## src/rtl/led_flow_ctrl_pkg.sv

```systemverilog
// Shared definitions for the LED flow controller slice.
//   mode_t  : pattern mode encodings as seen on the 2-bit mode port
//   state_t : one-hot controller state encodings
//   led_off : all-off pin pattern for a given pin polarity (LED_MAX wide)
package led_pkg;

   localparam int unsigned LED_MAX = 32;

   typedef enum logic [1:0] {
      MODE_UP    = 2'b00,
      MODE_DOWN  = 2'b01,
      MODE_PING  = 2'b10,
      MODE_BLINK = 2'b11
   } mode_t;

   typedef enum logic [2:0] {
      ST_IDLE = 3'b001,
      ST_RUN  = 3'b010,
      ST_DONE = 3'b100
   } state_t;

   // Active-low pins are dark when driven high.
   function automatic logic [LED_MAX-1:0] led_off(input logic active_low);
      return active_low ? '1 : '0;
   endfunction

endpackage

```

## src/rtl/led_step_timer.sv

```systemverilog
// Step timer for the LED flow controller.
//   clk  : system clock
//   rst  : asynchronous active-high reset
//   run  : count while high; counter is held at zero while low
//   tick : high for the cycle in which the counter equals CNT_MAX
module led_step_timer #(
   parameter int unsigned CNT_MAX = 24_999_999,
   parameter int unsigned CNT_W   = 32
) (
   input  logic clk,
   input  logic rst,
   input  logic run,
   output logic tick
);

   logic [CNT_W-1:0] cnt;

   assign tick = run && (cnt == CNT_W'(CNT_MAX));

   always_ff @(posedge clk or posedge rst) begin
      if (rst)
         cnt <= '0;
      else if (!run || tick)
         cnt <= '0;
      else
         cnt <= cnt + CNT_W'(1);
   end

endmodule

```

## src/rtl/led_flow_ctrl.sv

```systemverilog
// Parametrised LED chaser for the vending-machine status panel.
//   clk  : system clock
//   rst  : asynchronous active-high reset
//   en   : level request, pattern runs while high
//   mode : 00 up-chase, 01 down-chase, 10 ping-pong, 11 blink-all
//   led  : registered LED pin drive, polarity set by ACTIVE_LOW
//   busy : registered, high while in RUN
//   done : registered one-cycle pulse when RUN_STEPS steps have elapsed
module led_flow_ctrl
   import led_pkg::*;
#(
   parameter int unsigned LED_NUM    = 4,
   parameter int unsigned CNT_MAX    = 24_999_999,
   parameter int unsigned CNT_W      = 32,
   parameter int unsigned RUN_STEPS  = 0,
   parameter bit          ACTIVE_LOW = 1'b1
) (
   input  logic               clk,
   input  logic               rst,
   input  logic               en,
   input  logic [1:0]         mode,
   output logic [LED_NUM-1:0] led,
   output logic               busy,
   output logic               done
);

   localparam int unsigned POS_W  = (LED_NUM > 1) ? $clog2(LED_NUM) : 1;
   localparam int unsigned STEP_W = (RUN_STEPS > 0) ? $clog2(RUN_STEPS + 1) : 1;

   localparam logic [LED_MAX-1:0] OFF_ALL  = led_off(ACTIVE_LOW);
   localparam logic [LED_NUM-1:0] LED_OFF  = OFF_ALL[LED_NUM-1:0];
   localparam logic [POS_W-1:0]   POS_LAST = POS_W'(LED_NUM - 1);

   state_t              state_q, state_d;
   mode_t               mode_q,  mode_d;
   logic [POS_W-1:0]    pos_q,   pos_d;
   logic                dir_up_q, dir_up_d;
   logic                blink_q, blink_d;
   logic [STEP_W-1:0]   steps_q, steps_d;
   logic [LED_NUM-1:0]  led_q,   led_d;
   logic                busy_q,  busy_d;
   logic                done_q,  done_d;
   logic                tick;
   logic                run;

   // Gating with en clears the timer on the same edge an abort leaves RUN.
   assign run = (state_q == ST_RUN) && en;

   led_step_timer #(
      .CNT_MAX (CNT_MAX),
      .CNT_W   (CNT_W)
   ) u_timer (
      .clk  (clk),
      .rst  (rst),
      .run  (run),
      .tick (tick)
   );

   always_comb begin
      state_d  = state_q;
      mode_d   = mode_q;
      pos_d    = pos_q;
      dir_up_d = dir_up_q;
      blink_d  = blink_q;
      steps_d  = steps_q;
      done_d   = 1'b0;

      case (state_q)
         ST_IDLE: begin
            steps_d = '0;
            if (en) begin
               state_d  = ST_RUN;
               mode_d   = mode_t'(mode);
               blink_d  = 1'b1;
               dir_up_d = 1'b1;
               pos_d    = (mode_t'(mode) == MODE_DOWN) ? POS_LAST : '0;
            end
         end

         ST_RUN: begin
            if (!en) begin
               state_d = ST_IDLE;
            end else if (tick) begin
               steps_d = steps_q + STEP_W'(1);
               if ((RUN_STEPS != 0) && ((32'(steps_q) + 32'd1) == RUN_STEPS)) begin
                  state_d = ST_DONE;
                  done_d  = 1'b1;
               end else begin
                  case (mode_q)
                     MODE_UP:   pos_d = (pos_q == POS_LAST) ? '0 : pos_q + POS_W'(1);
                     MODE_DOWN: pos_d = (pos_q == '0) ? POS_LAST : pos_q - POS_W'(1);
                     MODE_PING: begin
                        // Reverse and step away in one tick so an end LED never repeats.
                        if (dir_up_q) begin
                           if (pos_q == POS_LAST) begin
                              dir_up_d = 1'b0;
                              pos_d    = pos_q - POS_W'(1);
                           end else begin
                              pos_d    = pos_q + POS_W'(1);
                           end
                        end else begin
                           if (pos_q == '0) begin
                              dir_up_d = 1'b1;
                              pos_d    = POS_W'(1);
                           end else begin
                              pos_d    = pos_q - POS_W'(1);
                           end
                        end
                     end
                     default:   blink_d = ~blink_q;
                  endcase
               end
            end
         end

         ST_DONE: begin
            if (!en)
               state_d = ST_IDLE;
         end

         default: begin
            state_d = ST_IDLE;
         end
      endcase

      // Output decode from next-state values so pins change on the state edge.
      busy_d = (state_d == ST_RUN);
      if (state_d != ST_RUN)
         led_d = LED_OFF;
      else if (mode_d == MODE_BLINK)
         led_d = blink_d ? ~LED_OFF : LED_OFF;
      else
         led_d = (LED_NUM'(1) << pos_d) ^ LED_OFF;
   end

   always_ff @(posedge clk or posedge rst) begin
      if (rst) begin
         state_q  <= ST_IDLE;
         mode_q   <= MODE_UP;
         pos_q    <= '0;
         dir_up_q <= 1'b1;
         blink_q  <= 1'b0;
         steps_q  <= '0;
         led_q    <= LED_OFF;
         busy_q   <= 1'b0;
         done_q   <= 1'b0;
      end else begin
         state_q  <= state_d;
         mode_q   <= mode_d;
         pos_q    <= pos_d;
         dir_up_q <= dir_up_d;
         blink_q  <= blink_d;
         steps_q  <= steps_d;
         led_q    <= led_d;
         busy_q   <= busy_d;
         done_q   <= done_d;
      end
   end

   assign led  = led_q;
   assign busy = busy_q;
   assign done = done_q;

endmodule

```

## config.mk

```make
export PLATFORM = asap7
export DESIGN_NAME = led_flow_ctrl
export DESIGN_NICKNAME = d
export VERILOG_FILES = /design/src/rtl/led_flow_ctrl_pkg.sv /design/src/rtl/led_step_timer.sv /design/src/rtl/led_flow_ctrl.sv
export SDC_FILE = /design/constraint.sdc
export NUM_CORES = 1
export LEC_CHECK = 0
export ABC_CLOCK_PERIOD_IN_PS = 320
export BUFFER_PORTS_ARGS = -buffer_cell BUFx4_ASAP7_75t_R
export CAP_MARGIN = 30
export CORE_AREA = 1.5 1.5 12 12.2
export CORNER = TC
export CTS_BUF_LIST = BUFx8_ASAP7_75t_R
export DETAILED_ROUTE_END_ITERATION = 16
export DIE_AREA = 0 0 13.5 13.7
export HOLD_SLACK_MARGIN = 10.0
export PLACE_DENSITY = 0.63
export SYNTH_ARGS = -nofsm -noshare
export SYNTH_HDL_FRONTEND = slang
export SYNTH_SLANG_ARGS = --single-unit
```

## constraint.sdc

```tcl
# times in ps, capacitances in fF
create_clock -name clk -period 320 [get_ports clk]
set_input_delay 0 -clock clk [delete_from_list [all_inputs] [get_ports clk]]
set_output_delay 0 -clock clk [all_outputs]
set_load 0.5 [all_outputs]
```

==> results of run 1 <==
synth_stat cells:
cell type	number	area share
AND4x1	4	0.011
AOI21x1	5	0.016
AO32x1	2	0.0064
TIELOx1	1	0.0012
INVx2	1	0.0016
OR5x1	9	0.029
AND3x1	23	0.055
OA211x2	4	0.013
NAND2x1	31	0.074
AO211x2	1	0.0064
OA31x2	1	0.0060
OR4x1	12	0.034
OR3x1	18	0.043
AO21x1	1	0.0024
AOI211x1	2	0.0096
BUFx6f	1	0.0040
TIEHIx1	1	0.0012
OAI21x1	6	0.019
AO221x1	2	0.0080
AOI22x1	1	0.0040
XNOR2x2	1	0.0044
OR2x2	13	0.031
XOR2x2	6	0.026
DFFASRHQNx1	45	0.47
OR3x2	1	0.0028
AND2x2	12	0.029
BUFx2	7	0.014
OA21x2	4	0.011
OA33x2	2	0.0080
NOR3x1	3	0.013
NOR2x1	5	0.012
INVx1	22	0.026
AND2x4	2	0.0080
through the flow:
stage / cell area (µm²) / TNS (ps)
after floorplan: 38.4 / -176
after global placement: 44.9 / 0
after detailed placement: 44.9 / -1.72
after CTS: 46.8 / -7.89
after global routing: 47.0 / -45.7
final: 47.0 / -17.4
sequential cells by signal, summed over array words and instances (netlist names):
name,cells
mode_q,2
dir_up_q,1
busy,1
state_q,2
led,4
u_timer.cnt,32
pos_q,2
blink_q,1
area by class of cell:
class	instances	area share
multi-input cells	171	0.375
flip-flops and latches	45	0.363
repair buffers	66	0.125
well taps	78	0.0484
tie cells	46	0.0428
clock buffers	6	0.0223
inverters	23	0.0220
clock inverters	1	0.000931
cell families (layout without fill, tap and decap cells):
kind of cell | after synthesis | in the layout | synth area share
AO/OA/AOI/OAI | 31 | 31 | 0.110
XOR/XNOR | 7 | 7 | 0.0308
buffers and inverters | 31 | 96 | 0.0460
flip-flops | 45 | 45 | 0.468
other | 2 | 46 | 0.00240
AND/OR/NAND/NOR | 133 | 133 | 0.343
per-layer routing:
layer,wire (µm),vias up,GRT usage
M2,277,1517,0.104
M1,-,1042,-
M4,35,12,0.0132
M3,342,99,0.0897
M5,9,0,0.00859
M7,0,-,0
M6,0,0,0
cell usage in the layout (no fill, tap or decap), types with 12 or more instances in the layout:
cell type / n
AND2x2: 12
AND3x1: 23
BUFx3: 46
DFFASRHQNx1: 45
INVx1: 22
NAND2x1: 31
OR2x2: 13
OR3x1: 17
OR4x1: 12
TIEHIx1: 45
worst register-to-register path, delay by kind of cell, from the launching register on:
family           cells  stage delay [ps]
XOR/XNOR             1               39
AND/OR/NAND/NOR      5              214
flip-flops           1               62
power by group through the flow:
stage	sequential, µW	combinational [µW]	clock (µW)
after floorplan	137	99.3	0
after global placement	140	123	0
after detailed placement	140	123	0
after CTS	137	127	119
after global routing	138	132	124
final	137	127	117
repair_timing:
| action | 4_1_cts | 5_1_grt |
|---|---|---|
| hold buffers | 9 | 0 |
| cloned | 0 | 0 |
| pin swaps | 2 | 2 |
| setup buffers | 2 | 2 |
| setup endpoints to repair | 3 | 15 |
| gates resized for setup | 0 | 1 |
| endpoints found under the hold margin | 18 | 0 |
path summary, 6_finish.rpt:
check,from,depth (start not counted),to,slack [ps]
worst max register to register,u_timer.cnt[3],6,u_timer.cnt[20],-10
max in group asynchronous,rst,6,u_timer.cnt[18],216
worst max-delay path,u_timer.cnt[3],6,u_timer.cnt[20],-10
worst min-delay path,en,4,state_q[2],18
min in group asynchronous,rst,5,led[0],19
worst min register to register,dir_up_q,1,dir_up_q,56
==> results.ini, run 1 <==
[floorplanning]
die_area_um2 = 185
io_pins = 11
start_util = 0.330
core_area_um2 = 110
rows = 39
die_y_um = 13.7
chipWidth_um = 13.5

[clock_tree]
clockBufferDepth = 2
cts_sinks = 45
path_clk_slew_ps = 16
numCtsBuffers = 5
cts_tree = done
clock-root-buffer = BUFx8
clk_latency_ps = 48
cts_max_level = 2

[final_layout]
fin_util = 0.426
seq_area_um2 = 17.1
fin_cells = 436
syn_to_final_growth_pct = 29.0
final_nets = 363
drive_gt1_frac = 0.341
multi_input_area_um2 = 17.6
antenna_cells = 0
nFillCells = 566

[drt]
wl_um = 664
final_antenna_net_count = 0
via_count = 2670
drt_pre_antenna_iters = 4
drc = 0
drtIter0Drc = 103
routed_via_density = 6.12
routedWlPerCell_um = 1.52

[global_routing]
grt_overflow_total = 0
track_usage = 0.0443
grt_pass1_vias = 2444
grt_max_degree = 34
grt_pass1_wl_um = 1100

[worst_setup_path]
arrival_ps = 362
path_buf_inv = 0
crit_required_ps = 352
cpMaxStageDelayCell = DFFASRHQNx1
path_cells = OR5x1, OR3x1, OR3x2, OR4x1, XOR2x2, AND2x4
path_max_fanout = 4
cp_slowest_stage_delay_ps = 62
setup.worst_path.class = reg2reg
cp-end-kind = register
crit_path_start_kind = register
path_delay_family = simple AND/OR/NAND/NOR gates

[timing]
slew_headroom = 0.656
finalMaxSlewViolations = 0
whs_ps = 17.7
fin_ws_ps = -10.3
worstMarginPinSlew_ps = 110
timing.final.crit_share = 1.03
hold_viol_final = 0
fmax_mhz = 3030
rsz0062_at_grt = yes
setup_viol = 4
final.min_clock_period_ps = 330
skew_ps = 2.65

[yosys]
seq_area_frac_synth = 0.468
synth_cells = 249
syn_avg_cell_area_um2 = 0.146
ys_types = 33
yosysWarnings = 1
yosys_register_bits = 45
netlist_area_um2 = 36.4

[pwr]
internal-power_uw = 253
power_density_nw_per_um2 = 8090
power.leakage_uw = 0.0380
peakVddDrop_mv = 3.78
p_sw_uw = 128
finalPower_uw = 380
power.share.clock = 0.307
pwr-share-seq = 0.360
p_sw_frac = 0.335
p_comb_frac = 0.333

[job]
drv_cap = 0

[status]
violations = negative setup slack
outcome = finished, violations left

[place]
dp_cells = 416
io_buffers = 9
dp_worst_setup_slack_ps = -1.72
gp_congestion = 0.532
hpwl_um = 491

[hold_path]
min_path_type = in2reg

(Power assumes the default switching activity.)
==> run 2, diff against run 1 <==
CORE_AREA = 1.5 1.5 9.8 10   (was 1.5 1.5 12 12.2)
CTS_BUF_LIST = not set   (was BUFx8_ASAP7_75t_R)
DIE_AREA = 0 0 11.3 11.5   (was 0 0 13.5 13.7)
PLACE_DENSITY = 0.86   (was 0.63)
==> results.ini, run 2 (synthesis gave the netlist of run 1 again) <==
[timing]
rsz0062_at_grt = yes
fin_ws_ps = -6.34
fmax_mhz = 3060
timing.final.crit_share = 1.02
hold_viol_final = 0
slew_headroom = 0.760
worstMarginPinSlew_ps = 76.9
skew_ps = 6.52
finalMaxSlewViolations = 0
setup_viol = 5
final.min_clock_period_ps = 326

[clock_tree]
cts_max_level = 2
clk_latency_ps = 56
cts_sinks = 45
cts_tree = done
numCtsBuffers = 5
clock-root-buffer = BUFx2
clockBufferDepth = 2
path_clk_slew_ps = 39

[worst_setup_path]
setup.worst_path.class = reg2reg
cp-end-kind = register
path_max_fanout = 4
crit_required_ps = 361
arrival_ps = 368
crit_path_start_kind = register

[place]
dp_worst_setup_slack_ps = -4.44
hpwl_um = 491
gp_congestion = 0.549
io_buffers = 9

[floorplanning]
core_area_um2 = 69.2
rows = 31
chipWidth_um = 11.3
start_util = 0.527
io_pins = 11
die_area_um2 = 130
die_y_um = 11.5

[drt]
via_count = 2801
final_antenna_net_count = 0
routedWlPerCell_um = 1.60
drtIter0Drc = 63
routed_via_density = 6.54
drt_pre_antenna_iters = 4
drc = 0
wl_um = 685

[job]
drv_cap = 0

[final_layout]
drive_gt1_frac = 0.361
final_nets = 370
regMostFlops = u_timer.cnt
nFillCells = 324
antenna_cells = 0
syn_to_final_growth_pct = 29.6
layout_common_cells = BUFx3, DFFASRHQNx1, TIEHIx1
final_common_cell = BUFx3
largest_reg_flops = 32

[hold_path]
min_path_type = in2reg

[pwr]
power.leakage_uw = 0.0393
finalPower_uw = 367
peakVddDrop_mv = 2.69
power_density_nw_per_um2 = 7780

[global_routing]
grt_max_degree = 23
track_usage = 0.0631
grt_pass1_wl_um = 1110
grt_overflow_total = 0
grt_pass1_vias = 2577

[status]
outcome = finished, violations left
violations = negative setup slack

-- run 2: area by class of cell --
cell class	count	area, µm²	share of cell area
Inverter	23	1.04	0.0219
Multi-Input combinational cell	171	17.8	0.376
Tap cell	62	1.81	0.0383
Clock buffer	8	0.919	0.0195
Tie cell	46	2.01	0.0426
Sequential cell	45	17.1	0.361
Timing Repair Buffer	73	6.62	0.140
-- run 2: repair_timing --
action | CTS | global route
endpoints found under the setup margin | 15 | 13
hold buffers | 13 | 0
setup buffers | 7 | 5
pin swaps | 5 | 12
resized for setup | 1 | 3
cloned | 0 | 0
hold endpoints to repair | 30 | 0
-- run 2: report_power, final --
group,switching (µW),leakage [µW],total [µW],internal [µW]
registers,11.9,0.00688,136,124
clock network,51.9,0.00113,102,49.9
logic,65.0,0.0313,130,64.8
total,129,0.0393,367,238
-- run 2: worst max-delay path, stage by stage, from the launching register on --
cell         delay (ps)
DFFASRHQNx1          72
OR5x1                51
OR3x1                43
OR3x2                44
OR4x1                45
XOR2x2               39
AND2x4               19
-- run 2: final timing paths --
check                               startpoint         endpoint  slack, ps  depth (start not counted)
min in group asynchronous                  rst           led[3]         26                          6
worst max register to register  u_timer.cnt[4]  u_timer.cnt[20]         -6                          6
worst min register to register        dir_up_q         dir_up_q         56                          1
worst max-delay path            u_timer.cnt[4]  u_timer.cnt[20]         -6                          6
max in group asynchronous                  rst   u_timer.cnt[4]        218                          7
worst min-delay path                   mode[1]         pos_q[0]         19                          6
-- run 2: per-stage QoR --
stage	std cells	hold WS [ps]	setup TNS [ps]	cell area, µm²	util
3_3_place_gp	395	35.0	-0.106	44.0	0.636
2_1_floorplan	293	6.48	-176	38.4	-
6_report	428	19.5	-16.0	47.2	0.683
4_1_cts	423	17.0	-6.61	46.5	0.672
3_5_place_dp	395	35.7	-14.2	44.0	0.636
5_1_grt	428	17.8	-62.8	47.2	0.683
-- run 2: routing by layer --
layer / global-route usage / up-vias / wire (µm)
M4: 0.0163 / 10 / 62
M3: 0.139 / 172 / 372
M2: 0.138 / 1563 / 239
M1: - / 1056 / -
M5: 0.0107 / 0 / 10
M6: 0 / 0 / 0
M7: 0 / - / 0
==> run 3, diff against run 2 <==
--- a/config.mk
+++ b/config.mk
@@ -10,10 +10,12 @@
 export CAP_MARGIN = 30
-export CORE_AREA = 1.5 1.5 9.8 10
+export CORE_AREA = 1.5 1.5 9.9 10.1
 export CORNER = TC
 export DETAILED_ROUTE_END_ITERATION = 16
-export DIE_AREA = 0 0 11.3 11.5
+export DIE_AREA = 0 0 11.4 11.6
 export HOLD_SLACK_MARGIN = 10.0
-export PLACE_DENSITY = 0.86
+export PLACE_DENSITY = 0.87
 export SYNTH_ARGS = -nofsm -noshare
 export SYNTH_HDL_FRONTEND = slang
+export SYNTH_HIERARCHICAL = 1
+export SYNTH_MINIMUM_KEEP_SIZE = 0
 export SYNTH_SLANG_ARGS = --single-unit
==> constraint.sdc (replaced) <==
# times in ps, capacitances in fF
create_clock -name clk -period 320 [get_ports clk]
set_input_delay 64 -clock clk [delete_from_list [all_inputs] [get_ports clk]]
set_output_delay 64 -clock clk [all_outputs]
set_load 0.5 [all_outputs]
==> results.ini, run 3 <==
[final_layout]
final_nets = 362
multi_input_area_um2 = 18.4
final_area_um2 = 47.6
drive_gt1_frac = 0.402
final_common_cell = BUFx3
antenna_cells = 0
largest_reg_flops = 32
layout_common_cells = BUFx3, DFFASRHQNx1, TIEHIx1
regMostFlops = u_timer/cnt
seq_area_um2 = 17.1
syn_to_final_growth_pct = 25.9
nFillCells = 327

[floorplanning]
die_area_um2 = 132
chipWidth_um = 11.4
start_util = 0.539
rows = 31
io_pins = 11
core_area_um2 = 70.1
die_y_um = 11.6

[worst_setup_path]
setup.worst_path.class = reg2reg
crit_path_start_kind = register
cp-end-kind = register
cpMaxStageDelayCell = DFFASRHQNx1
path_cells = OR5x1, OR4x1, OR4x2, NOR2x2, OA211x2, AND5x1, AOI221x1, INVx3, AO221x1, AO21x2
r2r_slack_ps = -85
cp_slowest_stage_delay_ps = 68
crit_required_ps = 364
arrival_ps = 449
path_max_fanout = 3

[timing]
fmax_mhz = 2470
timing.final.crit_share = 1.27
fin_ws_ps = -84.9
worstMarginPinSlew_ps = 129
setup_viol = 9
skew_ps = 7.14
finalMaxSlewViolations = 0
whs_ps = 29.8
hold_viol_final = 0
slew_headroom = 0.596
rsz0062_at_grt = yes
finalSetupTns_ps = -541
final.min_clock_period_ps = 405

[pwr]
power_density_nw_per_um2 = 7020
power.leakage_uw = 0.0412
finalPower_uw = 334
peakVddDrop_mv = 2.34

[yosys]
synth_cells = 248
yosys_register_bits = 45
yosysWarnings = 33
synth_top_area_cell = DFFASRHQNx1
synth_most_common_cell = DFFASRHQNx1
synth_top_area_share = 0.452
synth_area_leaders = DFFASRHQNx1, OR4x1, NAND2x1
async_flop_share = 1.00
yosys_most_used_dff = DFFASRHQNx1
syn_avg_cell_area_um2 = 0.152
ys_types = 40
ys_top_cells_by_count = DFFASRHQNx1, INVx1, NAND2x1, OR4x1, AND3x2
seq_area_frac_synth = 0.452
netlist_area_um2 = 37.8

[place]
gp_congestion = 0.557
hpwl_um = 516
dp_worst_setup_slack_ps = -86.9
io_buffers = 9
placedInstanceArea_um2 = 45.6

[global_routing]
grt_overflow_total = 0
grt_pass1_vias = 2584
grt_pass1_wl_um = 1180
track_usage = 0.0658
grt_max_degree = 33

[clock_tree]
cts_sinks = 45
cts_max_level = 2
clk_latency_ps = 59
clock-root-buffer = BUFx2
path_clk_slew_ps = 43
clockBufferDepth = 2
postCtsHoldBufs = 0
numCtsBuffers = 5
cts_tree = done

[hold_path]
min_path_type = in2reg

[drt]
drc = 0
drt_pre_antenna_iters = 3
routedWlPerCell_um = 1.72
via_count = 2815
final_antenna_net_count = 0
routed_via_density = 6.70
wl_um = 722
drtIter0Drc = 73

[status]
outcome = finished, violations left
violations = negative setup slack

[job]
drv_cap = 0

[run 3: cells by family after synthesis]
group                      after synthesis  share of synthesized area
buffers and inverters                   35                     0.0614
AOI/OAI and AO/OA                       39                      0.134
and+or+nand+nor                        115                      0.304
DFF                                     45                      0.452
xor gates and xnor gates                10                     0.0425
other                                    3                    0.00347
adders and majority gates                1                    0.00347
[run 3: final cells by class]
type | instances | area share
inverters | 23 | 0.0218
tie cells | 46 | 0.0423
well taps | 62 | 0.0380
flip-flops and latches | 45 | 0.359
clock inverters | 2 | 0.00337
clock buffers | 6 | 0.0113
repair buffers | 71 | 0.138
multi-input cells | 165 | 0.387
[run 3: final timing paths]
path / cells after the start / from / end
min: 2 / mode[0] / mode_q[0]
max: 10 / u_timer/cnt[3] / led[0]
min in group asynchronous: 2 / rst / busy
min reg2reg: 2 / u_timer/cnt[4] / u_timer/cnt[4]
max in group asynchronous: 2 / rst / led[3]
max reg2reg: 10 / u_timer/cnt[3] / led[0]
[run 3: where the power goes]
group	leakage [µW]	internal, µW	switching, µW
Sequential	0.00688	122	15.1
Clock	0.000759	29.3	57.1
Combinational	0.0336	52.8	57.1
[run 3: through the flow]
step | util | instances
3_3_place_gp | 0.651 | 400
6_report | 0.679 | 420
2_1_floorplan | - | 291
3_5_place_dp | 0.651 | 400
5_1_grt | 0.679 | 420
4_1_cts | 0.671 | 414
[run 3: per-layer routing]
layer	global-route usage	vias to the layer above	routed length [µm]
M1	-	1051	-
M7	0	-	0
M6	0	0	0
M4	0.0165	15	61
M5	0.0148	0	13
M3	0.143	168	392
M2	0.144	1581	255
[run 3: repair_timing]
item | in CTS | in global routing
endpoints found under the setup margin | 12 | 23
gates resized for setup | 4 | 4
setup buffers | 6 | 10
pin swaps | 9 | 9
gates cloned | 0 | 0
[run 3: worst max-delay path, delay by kind of cell (launching register included)]
kind / cells / cell delay, ps
AO/OA/AOI/OAI: 4 / 103
buffers and inverters: 1 / 18
flip-flops: 1 / 68
AND/OR/NAND/NOR: 5 / 201
